**src/rtl/frame_draw_pkg.sv**
```systemverilog
// rtl/frame_draw_pkg.sv - shared widths, FSM state and pixel type for the frame draw sequencer
package frame_draw_pkg;

  localparam int X_W   = 8;
  localparam int Y_W   = 7;
  localparam int COL_W = 3;

  typedef enum logic [1:0] {
    IDLE,
    BG_DRAW,
    TILE_DRAW,
    DONE
  } state_e;

  typedef struct packed {
    logic [X_W-1:0]   x;
    logic [Y_W-1:0]   y;
    logic [COL_W-1:0] col;
  } pixel_t;

endpackage

```
**src/rtl/frame_draw_ctrl_if.sv**
```systemverilog
// rtl/frame_draw_ctrl_if.sv - draw-stage and VGA plot port bundle of frame_draw_ctrl
// FRAME_DRAW_CTRL_OVERRUN_EN adds the overrun_cnt status signal.
interface frame_draw_ctrl_if;
  import frame_draw_pkg::*;

  logic [X_W-1:0]   bg_x;
  logic [Y_W-1:0]   bg_y;
  logic [COL_W-1:0] bg_col;
  logic             bg_done;
  logic [X_W-1:0]   tile_x;
  logic [Y_W-1:0]   tile_y;
  logic [COL_W-1:0] tile_col;
  logic             tile_done;
  logic             bg_enable;
  logic             tile_enable;
  logic [X_W-1:0]   vga_x;
  logic [Y_W-1:0]   vga_y;
  logic [COL_W-1:0] vga_colour;
  logic             vga_plot;
  logic             frame_done;
  logic             timeout_err;
`ifdef FRAME_DRAW_CTRL_OVERRUN_EN
  logic [7:0]       overrun_cnt;
`endif

  modport master (
    input  bg_x, bg_y, bg_col, bg_done,
    input  tile_x, tile_y, tile_col, tile_done,
    output bg_enable, tile_enable,
    output vga_x, vga_y, vga_colour, vga_plot,
`ifdef FRAME_DRAW_CTRL_OVERRUN_EN
    output overrun_cnt,
`endif
    output frame_done, timeout_err
  );

  modport slave (
    output bg_x, bg_y, bg_col, bg_done,
    output tile_x, tile_y, tile_col, tile_done,
    input  bg_enable, tile_enable,
    input  vga_x, vga_y, vga_colour, vga_plot,
`ifdef FRAME_DRAW_CTRL_OVERRUN_EN
    input  overrun_cnt,
`endif
    input  frame_done, timeout_err
  );

endinterface

```
**src/rtl/frame_tick_gen.sv**
```systemverilog
// rtl/frame_tick_gen.sv - free-running frame counter, one-cycle tick at each wrap
module frame_tick_gen #(
  parameter int FRAME_CYCLES = 833334
) (
  input  logic clk,
  input  logic resetn,
  output logic tick
);

  localparam int CW = (FRAME_CYCLES < 2) ? 1 : $clog2(FRAME_CYCLES);

  logic [CW-1:0] cnt_q, cnt_d;
  logic          wrap;

  assign wrap  = (cnt_q == CW'(FRAME_CYCLES - 1));
  assign cnt_d = wrap ? '0 : cnt_q + CW'(1);
  assign tick  = wrap;

  always_ff @(posedge clk or negedge resetn) begin
    if (!resetn) cnt_q <= '0;
    else         cnt_q <= cnt_d;
  end

endmodule

```
**src/rtl/frame_draw_ctrl.sv**
```systemverilog
// rtl/frame_draw_ctrl.sv - per-frame background-then-tile draw sequencer feeding the VGA plot port
// FRAME_DRAW_CTRL_OVERRUN_EN enables the saturating dropped-tick counter.
module frame_draw_ctrl
  import frame_draw_pkg::*;
#(
  parameter int FRAME_CYCLES  = 833334,
  parameter int BG_LAT        = 2,
  parameter int TILE_LAT      = 1,
  parameter int STAGE_TIMEOUT = 40000
) (
  input  logic              clk,
  input  logic              resetn,
  frame_draw_ctrl_if.master bus
);

  localparam int LAT_MAX = (BG_LAT > TILE_LAT) ? BG_LAT : TILE_LAT;
  localparam int LW      = (LAT_MAX < 1) ? 1 : $clog2(LAT_MAX + 1);
  localparam int SW      = (STAGE_TIMEOUT < 2) ? 1 : $clog2(STAGE_TIMEOUT);

  logic tick;

  frame_tick_gen #(.FRAME_CYCLES(FRAME_CYCLES)) u_tick_gen (
    .clk    (clk),
    .resetn (resetn),
    .tick   (tick)
  );

  state_e        state_q, state_d;
  logic [SW-1:0] stage_cnt_q, stage_cnt_d;
  logic [LW-1:0] lat_q, lat_d;
  logic          plot_q, plot_d;
  pixel_t        pix_q, pix_d;
  logic          timeout_q, timeout_d;

  logic          in_stage, cur_done, lat_ok;
  logic [LW-1:0] cur_lat;
  pixel_t        cur_pix;

  always_comb begin
    in_stage = (state_q == BG_DRAW) || (state_q == TILE_DRAW);
    if (state_q == TILE_DRAW) begin
      cur_done = bus.tile_done;
      cur_lat  = LW'(TILE_LAT);
      cur_pix  = '{x: bus.tile_x, y: bus.tile_y, col: bus.tile_col};
    end else begin
      cur_done = bus.bg_done;
      cur_lat  = LW'(BG_LAT);
      cur_pix  = '{x: bus.bg_x, y: bus.bg_y, col: bus.bg_col};
    end
    lat_ok = (lat_q >= cur_lat);
  end

  // Ticks are only honoured in IDLE; stage exits and timeouts simply ignore them.
  always_comb begin
    state_d     = state_q;
    stage_cnt_d = stage_cnt_q + SW'(1);
    lat_d       = (lat_q == LW'(LAT_MAX)) ? lat_q : lat_q + LW'(1);
    timeout_d   = timeout_q;
    plot_d      = in_stage && lat_ok && !cur_done;
    pix_d       = plot_d ? cur_pix : pix_q;
    case (state_q)
      IDLE: begin
        stage_cnt_d = '0;
        lat_d       = '0;
        if (tick) state_d = BG_DRAW;
      end
      BG_DRAW, TILE_DRAW: begin
        if (cur_done && lat_ok) begin
          state_d     = (state_q == BG_DRAW) ? TILE_DRAW : DONE;
          stage_cnt_d = '0;
          lat_d       = '0;
        end else if (!cur_done && stage_cnt_q == SW'(STAGE_TIMEOUT - 1)) begin
          state_d   = DONE;
          timeout_d = 1'b1;
        end
      end
      DONE: begin
        stage_cnt_d = '0;
        lat_d       = '0;
        state_d     = IDLE;
      end
      default: state_d = IDLE;
    endcase
  end

  always_ff @(posedge clk or negedge resetn) begin
    if (!resetn) begin
      state_q     <= IDLE;
      stage_cnt_q <= '0;
      lat_q       <= '0;
      plot_q      <= 1'b0;
      pix_q       <= '0;
      timeout_q   <= 1'b0;
    end else begin
      state_q     <= state_d;
      stage_cnt_q <= stage_cnt_d;
      lat_q       <= lat_d;
      plot_q      <= plot_d;
      pix_q       <= pix_d;
      timeout_q   <= timeout_d;
    end
  end

`ifdef FRAME_DRAW_CTRL_OVERRUN_EN
  logic [7:0] ovr_q, ovr_d;

  assign ovr_d = (tick && state_q != IDLE && ovr_q != 8'hFF) ? ovr_q + 8'd1 : ovr_q;

  always_ff @(posedge clk or negedge resetn) begin
    if (!resetn) ovr_q <= '0;
    else         ovr_q <= ovr_d;
  end

  assign bus.overrun_cnt = ovr_q;
`endif

  assign bus.bg_enable   = (state_q == BG_DRAW);
  assign bus.tile_enable = (state_q == TILE_DRAW);
  assign bus.frame_done  = (state_q == DONE);
  assign bus.timeout_err = timeout_q;
  assign bus.vga_plot    = plot_q;
  assign bus.vga_x       = pix_q.x;
  assign bus.vga_y       = pix_q.y;
  assign bus.vga_colour  = pix_q.col;

endmodule

```
**src/flat_wrapper.sv**
```systemverilog
// flat-port wrapper written by rule: the top's interface ports become plain ports
module frame_draw_ctrl_flat import frame_draw_pkg::*;
#(
  parameter int FRAME_CYCLES  = 833334,
  parameter int BG_LAT        = 2,
  parameter int TILE_LAT      = 1,
  parameter int STAGE_TIMEOUT = 40000
)
  (clk, resetn, bus_bg_x, bus_bg_y, bus_bg_col, bus_bg_done, bus_tile_x, bus_tile_y, bus_tile_col, bus_tile_done, bus_bg_enable, bus_tile_enable, bus_vga_x, bus_vga_y, bus_vga_colour, bus_vga_plot, bus_frame_done, bus_timeout_err);
  frame_draw_ctrl_if bus_i ();
  input  logic clk;
  input  logic resetn;
  input wire logic [$bits(bus_i.bg_x)-1:0] bus_bg_x;
  input wire logic [$bits(bus_i.bg_y)-1:0] bus_bg_y;
  input wire logic [$bits(bus_i.bg_col)-1:0] bus_bg_col;
  input wire logic [$bits(bus_i.bg_done)-1:0] bus_bg_done;
  input wire logic [$bits(bus_i.tile_x)-1:0] bus_tile_x;
  input wire logic [$bits(bus_i.tile_y)-1:0] bus_tile_y;
  input wire logic [$bits(bus_i.tile_col)-1:0] bus_tile_col;
  input wire logic [$bits(bus_i.tile_done)-1:0] bus_tile_done;
  output wire logic [$bits(bus_i.bg_enable)-1:0] bus_bg_enable;
  output wire logic [$bits(bus_i.tile_enable)-1:0] bus_tile_enable;
  output wire logic [$bits(bus_i.vga_x)-1:0] bus_vga_x;
  output wire logic [$bits(bus_i.vga_y)-1:0] bus_vga_y;
  output wire logic [$bits(bus_i.vga_colour)-1:0] bus_vga_colour;
  output wire logic [$bits(bus_i.vga_plot)-1:0] bus_vga_plot;
  output wire logic [$bits(bus_i.frame_done)-1:0] bus_frame_done;
  output wire logic [$bits(bus_i.timeout_err)-1:0] bus_timeout_err;
  assign bus_i.bg_x = bus_bg_x;
  assign bus_i.bg_y = bus_bg_y;
  assign bus_i.bg_col = bus_bg_col;
  assign bus_i.bg_done = bus_bg_done;
  assign bus_i.tile_x = bus_tile_x;
  assign bus_i.tile_y = bus_tile_y;
  assign bus_i.tile_col = bus_tile_col;
  assign bus_i.tile_done = bus_tile_done;
  assign bus_bg_enable = bus_i.bg_enable;
  assign bus_tile_enable = bus_i.tile_enable;
  assign bus_vga_x = bus_i.vga_x;
  assign bus_vga_y = bus_i.vga_y;
  assign bus_vga_colour = bus_i.vga_colour;
  assign bus_vga_plot = bus_i.vga_plot;
  assign bus_frame_done = bus_i.frame_done;
  assign bus_timeout_err = bus_i.timeout_err;
  frame_draw_ctrl #(.FRAME_CYCLES(FRAME_CYCLES), .BG_LAT(BG_LAT), .TILE_LAT(TILE_LAT), .STAGE_TIMEOUT(STAGE_TIMEOUT)) u_core (.clk(clk), .resetn(resetn), .bus(bus_i));
endmodule
```
**config.mk**
```make
export PLATFORM = ihp-sg13g2
export DESIGN_NAME = frame_draw_ctrl_flat
export DESIGN_NICKNAME = d
export VERILOG_FILES = /design/src/rtl/frame_draw_pkg.sv /design/src/rtl/frame_draw_ctrl_if.sv /design/src/rtl/frame_tick_gen.sv /design/src/rtl/frame_draw_ctrl.sv /design/src/flat_wrapper.sv
export SDC_FILE = /design/constraint.sdc
export NUM_CORES = 1
export LEC_CHECK = 0
export ABC_AREA = 1
export BUFFER_PORTS_ARGS = -buffer_cell sg13g2_buf_4
export CORE_MARGIN = 24
export CORE_UTILIZATION = 59
export CTS_CLUSTER_SIZE = 6
export DETAILED_ROUTE_END_ITERATION = 8
export GPL_ROUTABILITY_DRIVEN = 1
export PLACE_DENSITY = 0.87
export SYNTH_ARGS = -nofsm -noshare
export SYNTH_HDL_FRONTEND = slang
export SYNTH_HIERARCHICAL = 1
export SYNTH_SLANG_ARGS = --single-unit
```
**constraint.sdc**
```tcl
create_clock -name clk -period 3.4 [get_ports clk]
set_input_delay 0.17 -clock clk [delete_from_list [all_inputs] [get_ports clk]]
set_output_delay 0.17 -clock clk [all_outputs]
set_load 0.01 [all_outputs]
```
**ihp-sg13g2_excerpts/config.mk**
```make
# From ihp-sg13g2/config.mk (excerpt)
# A value set with ?= is a default, which the design's own settings replace.
export DONT_USE_CELLS += \
sg13g2_lgcp_1 \
sg13g2_sighold \
sg13g2_slgcp_1 \
sg13g2_dfrbp_2
export CORE_MARGIN ?= 17.5
export PLACE_DENSITY ?= 0.65
export MIN_ROUTING_LAYER    ?= Metal2
export MAX_ROUTING_LAYER    ?= Metal5
```
**ihp-sg13g2_excerpts/tech.lef**
```lef
# From ihp-sg13g2/lef/sg13g2_tech.lef (excerpt)
LAYER Metal2
  TYPE ROUTING ;
  DIRECTION VERTICAL ;
  PITCH 0.48 ;
  WIDTH 0.20 ;
END Metal2
LAYER Metal3
  TYPE ROUTING ;
  DIRECTION HORIZONTAL ;
  PITCH 0.42 ;
  WIDTH 0.20 ;
END Metal3
LAYER Metal4
  TYPE ROUTING ;
  DIRECTION VERTICAL ;
  PITCH 0.48 ;
  WIDTH 0.20 ;
END Metal4
LAYER Metal5
  TYPE ROUTING ;
  DIRECTION HORIZONTAL ;
  PITCH 0.42 ;
  WIDTH 0.20 ;
END Metal5
# From ihp-sg13g2/lef/sg13g2_stdcell.lef (excerpt)
SITE CoreSite
  CLASS CORE ;
  SIZE 0.48 BY 3.78 ;
END CoreSite
```
**ihp-sg13g2_excerpts/setRC.tcl**
```tcl
# From ihp-sg13g2/setRC.tcl (excerpt)
# kohm/um and pF/um, for estimates until the routed wires are extracted.
set_layer_rc -layer Metal2 -resistance 2.53519E-03 -capacitance 1.69121E-04
set_layer_rc -layer Metal3 -resistance 1.54329E-03 -capacitance 1.82832E-04
set_layer_rc -layer Metal4 -resistance 6.31424E-04 -capacitance 1.66454E-04
set_layer_rc -layer Metal5 -resistance 6.84051E-04 -capacitance 8.57431E-05
set_wire_rc -signal -resistance 2.07259E-03 -capacitance 1.73072E-04
set_wire_rc -clock -resistance 2.48603E-03 -capacitance 1.44812E-04
```
**ihp-sg13g2_excerpts/cells.lib**
```liberty
/* Parts of the Liberty data used for synthesis and timing (excerpt, values as in the source). It
   holds, for a selection of cell families, the type with the most total area after synthesis of run
   1. It also covers part of the worst setup path after synthesis of run 1. Some of that path's arcs
   have their delay table, in full. Other cells, attributes and tables are omitted. */
/* ihp-sg13g2/lib/sg13g2_stdcell_typ_1p20V_25C.lib */
library (sg13g2_stdcell_typ_1p20V_25C) {
  delay_model : table_lookup;
  capacitive_load_unit (1,pf);
  leakage_power_unit : "1pW";
  time_unit : "1ns";
  voltage_unit : "1V";
  nom_temperature : 25;
  nom_voltage : 1.2;
  operating_conditions (sg13g2_stdcell_typ_1p20V_25C) {
    process : 1;
    temperature : 25;
    voltage : 1.2;
  }
  lu_table_template (TIMING_DELAY_7x7ds1) {
    variable_1 : input_net_transition;
    variable_2 : total_output_net_capacitance;
  }
  cell (sg13g2_a21oi_1) {
    area : 9.072;
    cell_leakage_power : 114.477;
    pin (Y) {
      direction : "output";
      function : "!((A1*A2)+B1)";
    }
    pin (A1) {
      direction : "input";
      capacitance : 0.00301392;
    }
    pin (A2) {
      direction : "input";
      capacitance : 0.00304949;
    }
    pin (B1) {
      direction : "input";
      capacitance : 0.00287829;
    }
  }
  cell (sg13g2_dfrbpq_1) {
    area : 48.9888;
    cell_leakage_power : 510.516;
    pin (Q) {
      direction : "output";
      function : "IQ";
      timing () {
        related_pin : "CLK";
        timing_sense : non_unate;
        timing_type : rising_edge;
        cell_rise (TIMING_DELAY_7x7ds1) {
          index_1 ("0.0186, 0.0966, 0.174, 0.3294, 0.6408, 1.263, 2.5074");
          index_2 ("0.001, 0.0234, 0.039, 0.0648, 0.108, 0.18, 0.3");
          values ( \
            "0.156312, 0.221556, 0.264872, 0.336742, 0.456284, 0.655461, 0.98727", \
            "0.193883, 0.259702, 0.303134, 0.374646, 0.494267, 0.693571, 1.02603", \
            "0.219552, 0.28525, 0.328671, 0.400172, 0.519756, 0.718981, 1.05283", \
            "0.258003, 0.323679, 0.367198, 0.438686, 0.558207, 0.75734, 1.0894", \
            "0.313349, 0.378983, 0.422406, 0.494019, 0.613563, 0.812697, 1.14462", \
            "0.389671, 0.455303, 0.498808, 0.570266, 0.689911, 0.889149, 1.22102", \
            "0.492522, 0.55849, 0.601935, 0.673454, 0.793027, 0.992345, 1.32417" \
          );
        }
      }
    }
    pin (CLK) {
      direction : "input";
      capacitance : 0.00276968;
    }
    pin (D) {
      direction : "input";
      capacitance : 0.00141962;
    }
    pin (RESET_B) {
      direction : "input";
      capacitance : 0.00508666;
    }
    ff (IQ,IQN) {
      clear : "RESET_B'";
      clocked_on : "CLK";
      next_state : "D";
    }
  }
  cell (sg13g2_inv_1) {
    area : 5.4432;
    cell_leakage_power : 63.0032;
    pin (Y) {
      direction : "output";
      function : "!(A)";
    }
    pin (A) {
      direction : "input";
      capacitance : 0.00286745;
    }
  }
  cell (sg13g2_nand4_1) {
    area : 10.8864;
    pin (Y) {
      direction : "output";
      function : "!(A*B*C*D)";
      timing () {
        related_pin : "A";
        timing_sense : negative_unate;
        timing_type : combinational;
        cell_fall (TIMING_DELAY_7x7ds1) {
          index_1 ("0.0186, 0.0966, 0.174, 0.3294, 0.6408, 1.263, 2.5074");
          index_2 ("0.001, 0.0234, 0.039, 0.0648, 0.108, 0.18, 0.3");
          values ( \
            "0.0571422, 0.23621, 0.358715, 0.560983, 0.899797, 1.46363, 2.40448", \
            "0.0832838, 0.269501, 0.392465, 0.595222, 0.934148, 1.49842, 2.43911", \
            "0.101703, 0.302745, 0.426483, 0.629321, 0.968394, 1.53301, 2.47339", \
            "0.128065, 0.362824, 0.492718, 0.69756, 1.03638, 1.60097, 2.54196", \
            "0.166688, 0.458366, 0.607765, 0.829731, 1.17673, 1.74079, 2.68016", \
            "0.222943, 0.598115, 0.783269, 1.04512, 1.43144, 2.02012, 2.9652", \
            "0.306275, 0.798252, 1.03454, 1.36326, 1.83016, 2.50546, 3.51282" \
          );
        }
      }
    }
    pin (A) {
      direction : "input";
      capacitance : 0.00287103;
    }
    pin (B) {
      direction : "input";
      capacitance : 0.00301034;
    }
    pin (C) {
      direction : "input";
      capacitance : 0.00302907;
    }
    pin (D) {
      direction : "input";
      capacitance : 0.00299934;
    }
  }
  cell (sg13g2_nor2_1) {
    area : 7.2576;
    cell_leakage_power : 82.9235;
    pin (Y) {
      direction : "output";
      function : "!(A+B)";
    }
    pin (A) {
      direction : "input";
      capacitance : 0.00304068;
    }
    pin (B) {
      direction : "input";
      capacitance : 0.00291906;
    }
  }
  cell (sg13g2_nor2b_2) {
    area : 12.7008;
    pin (Y) {
      direction : "output";
      function : "!(A+!B_N)";
      timing () {
        related_pin : "B_N";
        timing_sense : positive_unate;
        timing_type : combinational;
        cell_rise (TIMING_DELAY_7x7ds1) {
          index_1 ("0.0186, 0.0966, 0.174, 0.3294, 0.6408, 1.263, 2.5074");
          index_2 ("0.001, 0.0468, 0.078, 0.1296, 0.216, 0.36, 0.6");
          values ( \
            "0.0785573, 0.213982, 0.30378, 0.452294, 0.700361, 1.11411, 1.80351", \
            "0.116584, 0.252127, 0.34221, 0.490906, 0.739416, 1.15316, 1.84362", \
            "0.14183, 0.278166, 0.368214, 0.51686, 0.765546, 1.17908, 1.86885", \
            "0.178896, 0.316831, 0.406917, 0.555457, 0.803968, 1.21797, 1.90772", \
            "0.230183, 0.372619, 0.462722, 0.611102, 0.859727, 1.27363, 1.96328", \
            "0.299348, 0.451771, 0.541562, 0.690273, 0.938432, 1.35275, 2.04218", \
            "0.39223, 0.563752, 0.653312, 0.801278, 1.05065, 1.46385, 2.15312" \
          );
        }
      }
    }
    pin (A) {
      direction : "input";
      capacitance : 0.00567165;
    }
    pin (B_N) {
      direction : "input";
      capacitance : 0.00268047;
    }
  }
  cell (sg13g2_o21ai_1) {
    area : 9.072;
    cell_leakage_power : 126.64;
    pin (Y) {
      direction : "output";
      function : "!((A1+A2)*B1)";
    }
    pin (A1) {
      direction : "input";
      capacitance : 0.00337155;
    }
    pin (A2) {
      direction : "input";
      capacitance : 0.0033406;
    }
    pin (B1) {
      direction : "input";
      capacitance : 0.00320963;
    }
  }
}
```
Cells and area after synthesis of run 1, for the excerpt's cell types:

Instances and area
* dfrbpq_1: count 60, area of all instances 2939.3 sq um
* nor2_1: count 61, area of all instances 442.7 sq um
* o21ai_1: count 24, area of all instances 217.7 sq um
* a21oi_1: count 23, area of all instances 208.7 sq um
* inv_1: count 36, area of all instances 196.0 sq um
* nand4_1: count 4, area of all instances 43.5 sq um
* nor2b_2: count 2, area of all instances 25.4 sq um
* other types (14): count 109, area of all instances 1025.1 sq um
* all cells: count 319, area of all instances 5098.5 sq um

Cell delays on the worst setup path before layout of run 1:

No wires, ideal clock.

* kind: register to register
* clock arrival at the launching flip-flop: 0.0000 ns

Arc by arc
* dfrbpq_1: timing arc CLK->Q, edges rise->rise, input transition 0.0000 ns, load 0.0152 pF, arc delay 0.1885 ns
* nand2_2: timing arc B->Y, edges rise->fall, input transition 0.0715 ns, load 0.0082 pF, arc delay 0.0669 ns
* nor3_2: timing arc C->Y, edges fall->rise, input transition 0.0437 ns, load 0.0118 pF, arc delay 0.1032 ns
* nand4_1: timing arc A->Y, edges rise->fall, input transition 0.1123 ns, load 0.0130 pF, arc delay 0.1886 ns
* nor3_2: timing arc C->Y, edges fall->rise, input transition 0.1839 ns, load 0.0136 pF, arc delay 0.1488 ns
* nand4_1: timing arc A->Y, edges rise->fall, input transition 0.1412 ns, load 0.0108 pF, arc delay 0.1790 ns
* nor3_2: timing arc C->Y, edges fall->rise, input transition 0.1661 ns, load 0.0170 pF, arc delay 0.1621 ns
* nand3_1: timing arc A->Y, edges rise->fall, input transition 0.1583 ns, load 0.0084 pF, arc delay 0.1359 ns
* nand2b_2: timing arc B->Y, edges fall->rise, input transition 0.1129 ns, load 0.0027 pF, arc delay 0.0442 ns
* nor2b_2: timing arc B_N->Y, edges rise->rise, input transition 0.0342 ns, load 0.0014 pF, arc delay 0.0874 ns

* arrival: 1.3045 ns
* data required time: 3.2811 ns
* path slack: 1.9766 ns

==> run metrics, run 1 <==
Fin Clk Skew ~5 ps; wire length on Metal2 6121 um; clock power share about a quarter; total grt overflow 0; cell with the most instances after synthesis nor2_1; Pint about 1700 uW; Pins Over Slew Limit 0; sw frac 23.15%; total track usage 7.072%; arrival time worst endpoint 2010 ps; Final WS setup 1591 ps; Synth warnings 5; total wire length around 9800 um; multi-input logic area roughly 1900 um2; Clk Latency, worst-skew pair 330 ps; CTS Buf Count 17; port bufs 62; Setup violations, final 0; vias in the first global route 2302; number of vias per cell 5.763; Syn Nets between 300 and 400; worst reg-to-reg setup slack 1590 ps; XOR/XNOR Fraction of Synth Area around 1.1%; CP startpoint kind register; Antenna Cells 0; total core area 8054 um2; reg2reg end u_core/bus.vga_y[4]; Max Root-Sink Buffers 2; First-pass DRT Iterations 6; endpoint class of the critical path register; Compound-Gate Fraction of Synth Area 8.363%; Crit path required time 3600 ps; Filler cells ~320; die area 19870 um2; Final Hold Viols 0; tap cells 0; RR Startpoint u_core/state_q[1]; synth top area cells dfrbpq_1 58%, nor2_1 8.7%, nor3_1 4.6%; nets around 450; Die Width 141.0 um; Cell Rows 23; hold_buf cts 0; Mapped Cells ~320; clock transition at the registers of the reported paths 30 ps; largest family of logic cells by synthesized area simple AND/OR/NAND/NOR gates; Routed Antenna Nets 0; post-synth top area cell dfrbpq_1; Slew @ Worst Pin 615.6 ps; WS Path Type register to register; drt wl/cell 23.62 um; Cell Pwr Density 346.7 nW/um2; H-tree Lvls 4; First DRT Iteration DRCs 184; FMAX 0.5526 GHz; worst-path maximum fanout 8; Max Cap Viol 0; worst vdd ir approximately 4.1 mV; distinct cell type count after synthesis 21; Die Height around 140 um; fin crit share 53.22%; largest net degree at the start of global routing 17; status finished, violations left; CTS Root Cell buf_4; PostCTS Resize Cnt 0; Final Critical Period 1809 ps; mean post-synth cell area 15.98 um2; final core utilization 80.60%; Final HPWL DP 7798 um; Seq/Total Area, Yosys 57.65%; Starting Density 63.30%; #FFs+latches synth 60; P_leak around 0.15 uW; Mapped Area 5098 um2; Yosys top cell area share approximately 58%; Hold Slack approximately 57 ps; Post-route DRC 0; Simple-Gate Fraction of Synth Area between 20% and 30%; Post-synth top cells 61 x nor2_1, 60 x dfrbpq_1, 36 x inv_1; Hold Crit Class input pin to asynchronous set/reset pin; share of layout cells above drive strength 1 22.52%; Post-CTS Setup Bufs 0; Net Sw Power 521.0 uW; CTS tree built; FF+latch area 2939 um2; Most used DFF post-synth dfrbpq_1; initial antenna violation count 0; Layout area overhead 27.33%; RSZ-0062 raised after global routing no; TritonCTS Sinks 60; Ports 63; DR WL Metal3 3426 um; gpl congestion 0.5020; worst slack, placed 1686 ps; Combinational Power Share a little under a quarter; Seq pwr share between 50% and 60%; Vias 2380; WL Metal4 205 um; slew margin rel. 75.45%; pins over their fanout limit 1; multiplexer share of the synthesized area 0%; failing checks max-fanout violations; TNS Setup 0 ps; R2R cell count 10; first-pass GRT wire length approximately 15000 um
==> layout by cell type, fill, tap and decap left out, types with 6 or more instances in the layout <==
cell type and n:
dfrbpq_1 60, nor3_2 6, buf_4 63, buf_1 21, nor2_1 61, nand3_1 8
o21ai_1 24, a21oi_1 23, nand2_1 16, inv_1 40, nor3_1 26, buf_8 16
nand2b_1 21
==> power by group through the flow <==
stage          sequential (uW)  clock [uW]  combinational [uW]
2_1_floorplan             1210           0                 230
3_3_place_gp              1190           0                 499
3_5_place_dp              1200           0                 517
4_1_cts                   1190         556                 522
5_1_grt                   1200         590                 573
6_report                  1190         545                 515
==> flip-flops by register name (all words and copies together), names as in the netlist <==
register,flops
u_core/bus.timeout_err,1
u_core/bus.vga_colour,3
u_core/bus.vga_plot,1
u_core/bus.vga_x,8
u_core/bus.vga_y,7
u_core/lat_q,2
u_core/stage_cnt_q,16
u_core/state_q,2
u_core/u_tick_gen/cnt_q,20
==> layer usage <==
layer | share of wire [%] | vias to the layer above | global-route usage (%)
Metal1 | - | 1266 | -
Metal2 | 63 | 1068 | 20.73
Metal3 | 35 | 46 | 8.987
Metal4 | 2.1 | 0 | 0
Metal5 | 0 | - | 0
==> area by class of cell <==
class                   count  area share (%)
clock buffers              17           6.037
repair buffers             83           16.21
flip-flops and latches     60           45.28
clock inverters             4          0.3354
inverters                  37           3.130
multi-input cells         212           29.01
==> cell families (layout without fill, tap and decap cells) <==
family / count (synthesis) / after routing
XOR/XNOR: 4 / 4
flip-flops: 60 / 60
buffers and inverters: 47 / 141
AND/OR/NAND/NOR: 161 / 161
AO/OA/AOI/OAI: 47 / 47
==> worst max-delay path: stages, from the launching register on <==
cell and delay, ps:
dfrbpq_1 210, inv_1 50, nor2_1 240, inv_1 120, o21ai_1 170, inv_1 60
nor3_1 300, buf_1 230, buf_1 180, nor2_1 60, a21oi_1 60
==> per-stage QoR <==
stage | cell area (um2) | instances | power, uW
floorplan | 5098 | 319 | 1437
global placement | 6078 | 392 | 1692
detailed placement | 6078 | 392 | 1715
CTS | 6492 | 413 | 2270
global route | 6492 | 413 | 2364
finish | 6492 | 413 | 2251
==> worst max-delay path by stage <==
stage                                from                     endpoint  slack, ps  cells past startpoint
2_1_floorplan  u_core/u_tick_gen/cnt_q[1]  u_core/u_tick_gen/cnt_q[19]       1980                      9
3_3_place_gp            u_core/state_q[1]     u_core/bus.vga_colour[0]       1780                     10
3_5_place_dp            u_core/state_q[1]          u_core/bus.vga_y[4]       1690                     10
4_1_cts                 u_core/state_q[1]          u_core/bus.vga_y[4]       1610                     10
5_1_grt                 u_core/state_q[1]          u_core/bus.vga_y[4]       1390                     10
6_report                u_core/state_q[1]          u_core/bus.vga_y[4]       1590                     10
(Power assumes the default switching activity.)
==> run 2, diff against run 1 <==
--- a/config.mk
+++ b/config.mk
@@ -8,11 +8,11 @@
 export ABC_AREA = 1
 export BUFFER_PORTS_ARGS = -buffer_cell sg13g2_buf_4
 export CORE_MARGIN = 24
-export CORE_UTILIZATION = 59
+export CORE_UTILIZATION = 55
 export CTS_CLUSTER_SIZE = 6
 export DETAILED_ROUTE_END_ITERATION = 8
 export GPL_ROUTABILITY_DRIVEN = 1
-export PLACE_DENSITY = 0.87
+export PLACE_DENSITY = 0.82
 export SYNTH_ARGS = -nofsm -noshare
 export SYNTH_HDL_FRONTEND = slang
 export SYNTH_HIERARCHICAL = 1
==> constraint.sdc (replaced) <==
create_clock -name clk -period 1.7 [get_ports clk]
set_input_delay 0.085 -clock clk [delete_from_list [all_inputs] [get_ports clk]]
set_output_delay 0.085 -clock clk [all_outputs]
set_load 0.01 [all_outputs]
==> run 2 against run 1 <==
- the run still ends with max-fanout violations unresolved
- wire length increased by 5.4%
- critical path depth decreased by 1
- non-clock buffer count increased by 26
- utilization decreased by 2.4 points
- sequential share of layout area decreased by 2.1 points
- critical path type unchanged
- largest cell class unchanged
==> run metrics, run 2 (synthesis gave the netlist of run 1 again) <==
Vias 2501 (was 2380); CTS Buf Count 17 (unchanged); Setup violations, final 0 (unchanged); worst vdd ir 8.070 mV (was 4.145 mV); total wire length 10280 um (was 9753 um); worst-path maximum fanout 4 (was 8); FMAX 0.6324 GHz (was 0.5526 GHz); number of vias per cell 5.697 (was 5.763); Layout area overhead 33.52% (was 27.33%); drt wl/cell 23.41 um (was 23.62 um); Antenna Cells 0 (unchanged); Fin Clk Skew 3.397 ps (was 4.959 ps); initial antenna violation count 0 (unchanged); DR WL Metal3 3441 um (was 3426 um); gpl congestion 0.4705 (was 0.5020); total track usage 6.841% (was 7.072%); failing checks max-fanout violations (unchanged); Ports 63 (unchanged); Cell Rows 24 (was 23); CTS Root Cell buf_4 (unchanged); First DRT Iteration DRCs 195 (was 184); TritonCTS Sinks 60 (unchanged); WS Path Type register to register (unchanged); endpoint class of the critical path register (unchanged); total grt overflow 0 (unchanged); Cell Pwr Density 669.8 nW/um2 (was 346.7 nW/um2); Filler cells 358 (was 318); largest net degree at the start of global routing 17 (unchanged); port bufs 62 (unchanged); Final HPWL DP 7676 um (was 7798 um); share of layout cells above drive strength 1 21.18% (was 22.52%); nets 477 (was 451); number of flip-flops in the largest register 20 (unchanged); Overall Power 4559 uW (was 2251 uW); Final WS setup 118.6 ps (was 1591 ps); FF+latch area 2939 um2 (unchanged); Hold Crit Class input pin to register (was input pin to asynchronous set/reset pin); fin crit share 93.02% (was 53.22%); slew margin rel. 81.32% (was 75.45%); most frequent cells in the layout 63 x buf_4, 61 x nor2_1, 60 x dfrbpq_1 (unchanged); CP startpoint kind register (unchanged); First-pass DRT Iterations 4 (was 6); final core utilization 78.17% (was 80.60%); P_leak 0.1749 uW (was 0.1494 uW); Top reg by flops u_core/u_tick_gen/cnt_q (unchanged); multi-input logic area 1883 um2 (unchanged); clock transition at the registers of the reported paths 30 ps (about the same); PostCTS Resize Cnt 0 (unchanged); Max Root-Sink Buffers 2 (unchanged); arrival time worst endpoint 1790 ps (was 2010 ps); vias in the first global route 2461 (was 2302); pins over their fanout limit 1 (unchanged); Die Width 144.3 um (was 141.0 um); H-tree Lvls 4 (unchanged); Pins Over Slew Limit 0 (unchanged); Die Height 144.3 um (was 141.0 um); Post-route DRC 0 (unchanged); tap cells 0 (unchanged); worst slack, placed 169.3 ps (was 1686 ps); CTS tree built (unchanged); most common cell after layout, fill and taps aside buf_4 (unchanged); die area 20820 um2 (was 19870 um2); Hold Slack 12.13 ps (was 56.77 ps); first-pass GRT wire length 15890 um (was 15050 um); Final Critical Period 1581 ps (was 1809 ps); WL Metal4 392 um (was 205 um); Slew @ Worst Pin 468.4 ps (was 615.6 ps); Final Hold Viols 0 (unchanged); Crit path required time 1910 ps (was 3600 ps); status finished, violations left (unchanged); wire length on Metal2 6441 um (was 6121 um); highest metal used Metal4 (unchanged); total core area 8709 um2 (was 8054 um2); Starting Density 58.54% (was 63.30%); Routed Antenna Nets 0 (unchanged); Max Cap Viol 0 (unchanged); Clk Latency, worst-skew pair 330 ps (about the same)
-- run 2: final timing paths --
check	start	end	slack, ps	cells past startpoint
worst min register to register	u_core/stage_cnt_q[0]	u_core/stage_cnt_q[0]	280	1
worst min-delay path	bus_bg_x[4]	u_core/bus.vga_x[4]	10	3
min in group asynchronous	resetn	u_core/stage_cnt_q[10]	330	2
worst max register to register	u_core/u_tick_gen/cnt_q[1]	u_core/u_tick_gen/cnt_q[19]	120	9
worst max-delay path	u_core/u_tick_gen/cnt_q[1]	u_core/u_tick_gen/cnt_q[19]	120	9
max in group asynchronous	resetn	u_core/u_tick_gen/cnt_q[5]	810	4
-- run 2: worst max-delay path, stage by stage, from the launching register on --
cell      delay, ps
dfrbpq_1        240
nand2_2          90
nor3_2          120
nand4_1         170
nor3_2          160
nand4_1         230
nor3_2          160
nand3_1         150
nand2b_2         50
nor2b_2          90
-- run 2: per-stage QoR --
step | std cells | setup TNS (ps) | cell area (um2)
2_1_floorplan | 319 | 0 | 5098
3_3_place_gp | 402 | 0 | 6151
3_5_place_dp | 402 | 0 | 6151
4_1_cts | 435 | 0 | 6760
5_1_grt | 439 | -29.87 | 6808
6_report | 439 | 0 | 6808
-- run 2: final cells by class --
cell class                 instances  area share (%)
clock buffer                      17           5.757
clock inverter                     4          0.3198
inverter                          37           2.985
multi-input combinational        212           27.67
sequential                        60           43.18
timing repair buffer             109           20.10
-- run 2: timing repair --
item | CTS | global route
hold buffers | 12 | 2
endpoints found under the hold margin | 14 | 2
setup buffers | 0 | 2
endpoints found under the setup margin | 0 | 2
-- run 2: layer usage --
| metal | global-route usage [%] | vias to the layer above |
|---|---|---|
| Metal1 | - | 1321 |
| Metal2 | 20.03 | 1117 |
| Metal3 | 8.431 | 63 |
| Metal4 | 0.3213 | 0 |
| Metal5 | 0 | - |
-- run 2: power by group --
part	internal (uW)	total [uW]	switching, uW
Clock	714	1110	392
Sequential	2270	2380	107
Combinational	500	1070	573
==> run 3, diff against run 2 <==
--- a/config.mk
+++ b/config.mk
@@ -12,7 +12,9 @@
 export CTS_CLUSTER_SIZE = 6
 export DETAILED_ROUTE_END_ITERATION = 8
 export GPL_ROUTABILITY_DRIVEN = 1
-export PLACE_DENSITY = 0.82
+export HOLD_SLACK_MARGIN = 0.12
+export PLACE_DENSITY = 0.9
+export SETUP_SLACK_MARGIN = 0.5
 export SYNTH_ARGS = -nofsm -noshare
 export SYNTH_HDL_FRONTEND = slang
 export SYNTH_HIERARCHICAL = 1
==> run 3 against run 2 <==
- the run now fails in global routing
- synthesized cell count unchanged
- synthesized area unchanged
==> run metrics, run 3 <==
status did not finish (was finished, violations left); Stopped at global routing; tool error [ERROR DPL-0033] detailed placement checks failed during check placement.; #FFs+latches synth 60 (unchanged); Placed Cells 399 (was 402); TritonCTS Sinks 60 (unchanged); kind of the worst endpoint register data pin; CTS Root Cell buf_4 (unchanged); Starting Density 58.54% (unchanged); Ports 63 (unchanged); Synth warnings 5 (unchanged); cell with the most instances after synthesis nor2_1 (unchanged); Syn Nets 359 (unchanged); Die Width 144.3 um (unchanged); Mapped Area 5098 um2 (unchanged); Die Height 144.3 um (unchanged); dpl cell area 6133 um2 (was 6151 um2); mean post-synth cell area 15.98 um2 (unchanged); Final HPWL DP 7818 um (was 7676 um); H-tree Lvls 4 (unchanged); Yosys top cell area share 57.65% (unchanged); Mapped Cells 319 (unchanged); Cell Rows 24 (unchanged); Max Root-Sink Buffers 2 (unchanged); Most used DFF post-synth dfrbpq_1 (unchanged); CTS Buf Count 17 (unchanged); distinct cell type count after synthesis 21 (unchanged); gpl congestion 0.5011 (was 0.4705); initial antenna violation count 0; synth top area cells dfrbpq_1 58%, nor2_1 8.7%, nor3_1 4.6% (unchanged); Seq/Total Area, Yosys 57.65% (unchanged); Worst endpoint, post-GRT repair u_core/u_tick_gen/cnt_q[19]$_DFF_PN0_/D; port bufs 62 (unchanged); post-synth top area cell dfrbpq_1 (unchanged); largest net degree at the start of global routing 17; Post-synth top cells 61 x nor2_1, 60 x dfrbpq_1, 36 x inv_1 (unchanged)
## run 3: cell counts after synthesis
Identical to the previous run, type by type.
## run 3: cells by family after synthesis
family          Yosys count  synth area share [%]
simple gates            161                 27.44
buf+inv                  47                 5.409
compound gates           47                 8.363
flops                    60                 57.65
xor+xnor                  4                 1.139
## run 3: what timing repair did
item,in CTS
resized for setup,33
setup endpoints to repair,46
setup buffers,33
pin swaps,14
hold endpoints to repair,24
hold buffers,38
## run 3: metrics by stage
step / setup WS [ps] / util (%)
after floorplan: 293.2 / -
after global placement: 189.4 / 70.42
after detailed placement: 42.17 / 70.42
after CTS: 258.6 / 87.52
==> run 4, diff against run 3 <==
--- a/config.mk
+++ b/config.mk
@@ -8,13 +8,10 @@
 export ABC_AREA = 1
 export BUFFER_PORTS_ARGS = -buffer_cell sg13g2_buf_4
 export CORE_MARGIN = 24
-export CORE_UTILIZATION = 55
-export CTS_CLUSTER_SIZE = 6
+export CORE_UTILIZATION = 40
 export DETAILED_ROUTE_END_ITERATION = 8
 export GPL_ROUTABILITY_DRIVEN = 1
-export HOLD_SLACK_MARGIN = 0.12
-export PLACE_DENSITY = 0.9
-export SETUP_SLACK_MARGIN = 0.5
+export PLACE_DENSITY_LB_ADDON = 0.15
 export SYNTH_ARGS = -nofsm -noshare
 export SYNTH_HDL_FRONTEND = slang
 export SYNTH_HIERARCHICAL = 1
==> run 4 against run 3 <==
- the flow now finishes, with violations (max-fanout violations)
==> run metrics, run 4 (synthesis gave the netlist of run 1 again) <==
cell mode on critical path nor3_2; Non-Filler Instances 445; Routed Antenna Nets 0; Crit path required time 1910 ps; Vias 2362; Die Height 160.9 um (was 144.3 um); max incr delay on CP 220 ps; clock power share 24.4%; DR WL Metal3 approximately 3500 um; RSZ-0062 raised after global routing no; arrival time worst endpoint 1720 ps; Hold Path Stages 4; Net Sw Power ~1000 uW; RR Startpoint u_core/u_tick_gen/cnt_q[1]; Crit-path slowest cell dfrbpq_1; worst vdd ir 5.488 mV; fin crit share 88.98%; WL Metal4 87 um; gpl congestion 0.4807 (was 0.5011); Hold Crit Class input pin to register; largest net degree at the start of global routing 17; highest metal used Metal4; Post-route DRC 0; worst slack, placed 156.9 ps (was 42.17 ps); tap cells 0; most frequent cells in the layout 63 x buf_4, 61 x nor2_1, 60 x dfrbpq_1; reg2reg end u_core/u_tick_gen/cnt_q[19]; Die Width 160.9 um (was 144.3 um); First DRT Iteration DRCs 90; Slew @ Worst Pin 227.8 ps; most common cell after layout, fill and taps aside buf_4; port bufs 62 (unchanged); total track usage 5.222%; WHS Endpoint u_core/bus.vga_x[4]; pins over their fanout limit 1; CTS Buf Count 17 (unchanged); WS Path Type register to register; PostCTS Resize Cnt 0 (was 33); CTS Root Cell buf_4 (unchanged); Pins Over Slew Limit 0; TNS Setup 0 ps; Final WS setup 187.3 ps; Antenna Cells 0; TritonCTS Sinks 60 (unchanged); Layout area overhead 35.44%; Max Root-Sink Buffers 2 (unchanged); first-pass GRT wire length 15010 um; Seq pwr share about 52%; hold path startpoint bus_tile_x[4]; status finished, violations left (was did not finish); Pint ~3500 uW; Final Hold Viols 0; First-pass DRT Iterations 4; FMAX 0.6611 GHz; total wire length around 9300 um; initial antenna violation count 0; Final HPWL DP 7302 um (was 7818 um); share of layout cells above drive strength 1 20.90%; number of flip-flops in the largest register 20; H-tree Lvls 4 (unchanged); total core area 12370 um2; Clk Latency, worst-skew pair 330 ps; failing checks max-fanout violations; number of vias per cell 5.308; Setup violations, final 0; Final Critical Period 1513 ps; wire length on Metal2 5733 um; endpoint class of the critical path register; Combinational Power Share 23.2%; R2R cell count 9; Cell Rows 29 (was 24); sw frac 22.55%; drt wl/cell 20.91 um; CTS tree built; CP startpoint kind register; Top reg by flops u_core/u_tick_gen/cnt_q; Ports 63 (unchanged); Max Cap Viol 0; Cell Pwr Density approximately 650 nW/um2; die area 25890 um2; worst path cell trace nand2_2 > nor3_2 > nand4_1 > nor3_2 > nand4_1 > nor3_2 > nand3_1 > nand2b_2 > nor2b_2; nets around 480; Placed Cells 402 (was 399); clock transition at the registers of the reported paths 30 ps; worst-path maximum fanout 5; total grt overflow 0; Starting Density 41.23% (was 58.54%); vias in the first global route 2458; P_leak 0.3885 uW; slew margin rel. between 90% and 100%; worst reg-to-reg setup slack 190 ps; Fin Clk Skew 3.111 ps
-- run 4: metal layers --
metal,vias up,track usage (%)
Metal1,1328,-
Metal2,1018,14.17
Metal3,16,7.479
Metal4,0,0
Metal5,-,0
-- run 4: worst max-delay path by stage --
stage,from,to,slack (ps),cells past startpoint
after floorplan,u_core/u_tick_gen/cnt_q[1],u_core/u_tick_gen/cnt_q[19],280,9
after global placement,u_core/u_tick_gen/cnt_q[1],u_core/u_tick_gen/cnt_q[19],220,9
after detailed placement,u_core/u_tick_gen/cnt_q[1],u_core/u_tick_gen/cnt_q[19],160,9
after CTS,u_core/u_tick_gen/cnt_q[1],u_core/u_tick_gen/cnt_q[19],140,9
after global routing,u_core/u_tick_gen/cnt_q[1],u_core/u_tick_gen/cnt_q[19],40,9
final,u_core/u_tick_gen/cnt_q[1],u_core/u_tick_gen/cnt_q[19],190,9
-- run 4: stage by stage --
step	utilization (%)	hold slack [ps]	cell area, um2	power (uW)
after global placement	49.74	268.5	6151	3407
final	55.85	18.25	6906	4520
after CTS	55.47	2.531	6858	4572
after detailed placement	49.74	270.8	6151	3414
after global routing	55.85	2.614	6906	4773
after floorplan	-	182.0	5098	2873
-- run 4: layout make-up --
cell class                      instances  area, um2
Timing Repair Buffer                  115       1466
Clock buffer                           17      391.9
Multi-Input combinational cell        212       1883
Fill cell                             683       5460
Inverter                               37      203.2
Clock inverter                          4      21.77
Sequential cell                        60       2939
-- run 4: timing repair --
action	in CTS	in global routing
endpoints found under the hold margin	17	2
endpoints found under the setup margin	0	1
setup buffers	0	2
hold buffers	18	2
-- run 4: worst max-delay path: cells and delay by family (launching register included) --
kind / cells / cell delay, ps
simple gates: 9 / 1180
flops: 1 / 220
-- run 4: power by group through the flow --
stage	clock (uW)	sequential [uW]	combinational (uW)
2_1_floorplan	0	2410	460
3_3_place_gp	0	2380	1020
3_5_place_dp	0	2390	1020
4_1_cts	1130	2370	1060
5_1_grt	1200	2390	1180
6_report	1100	2370	1050
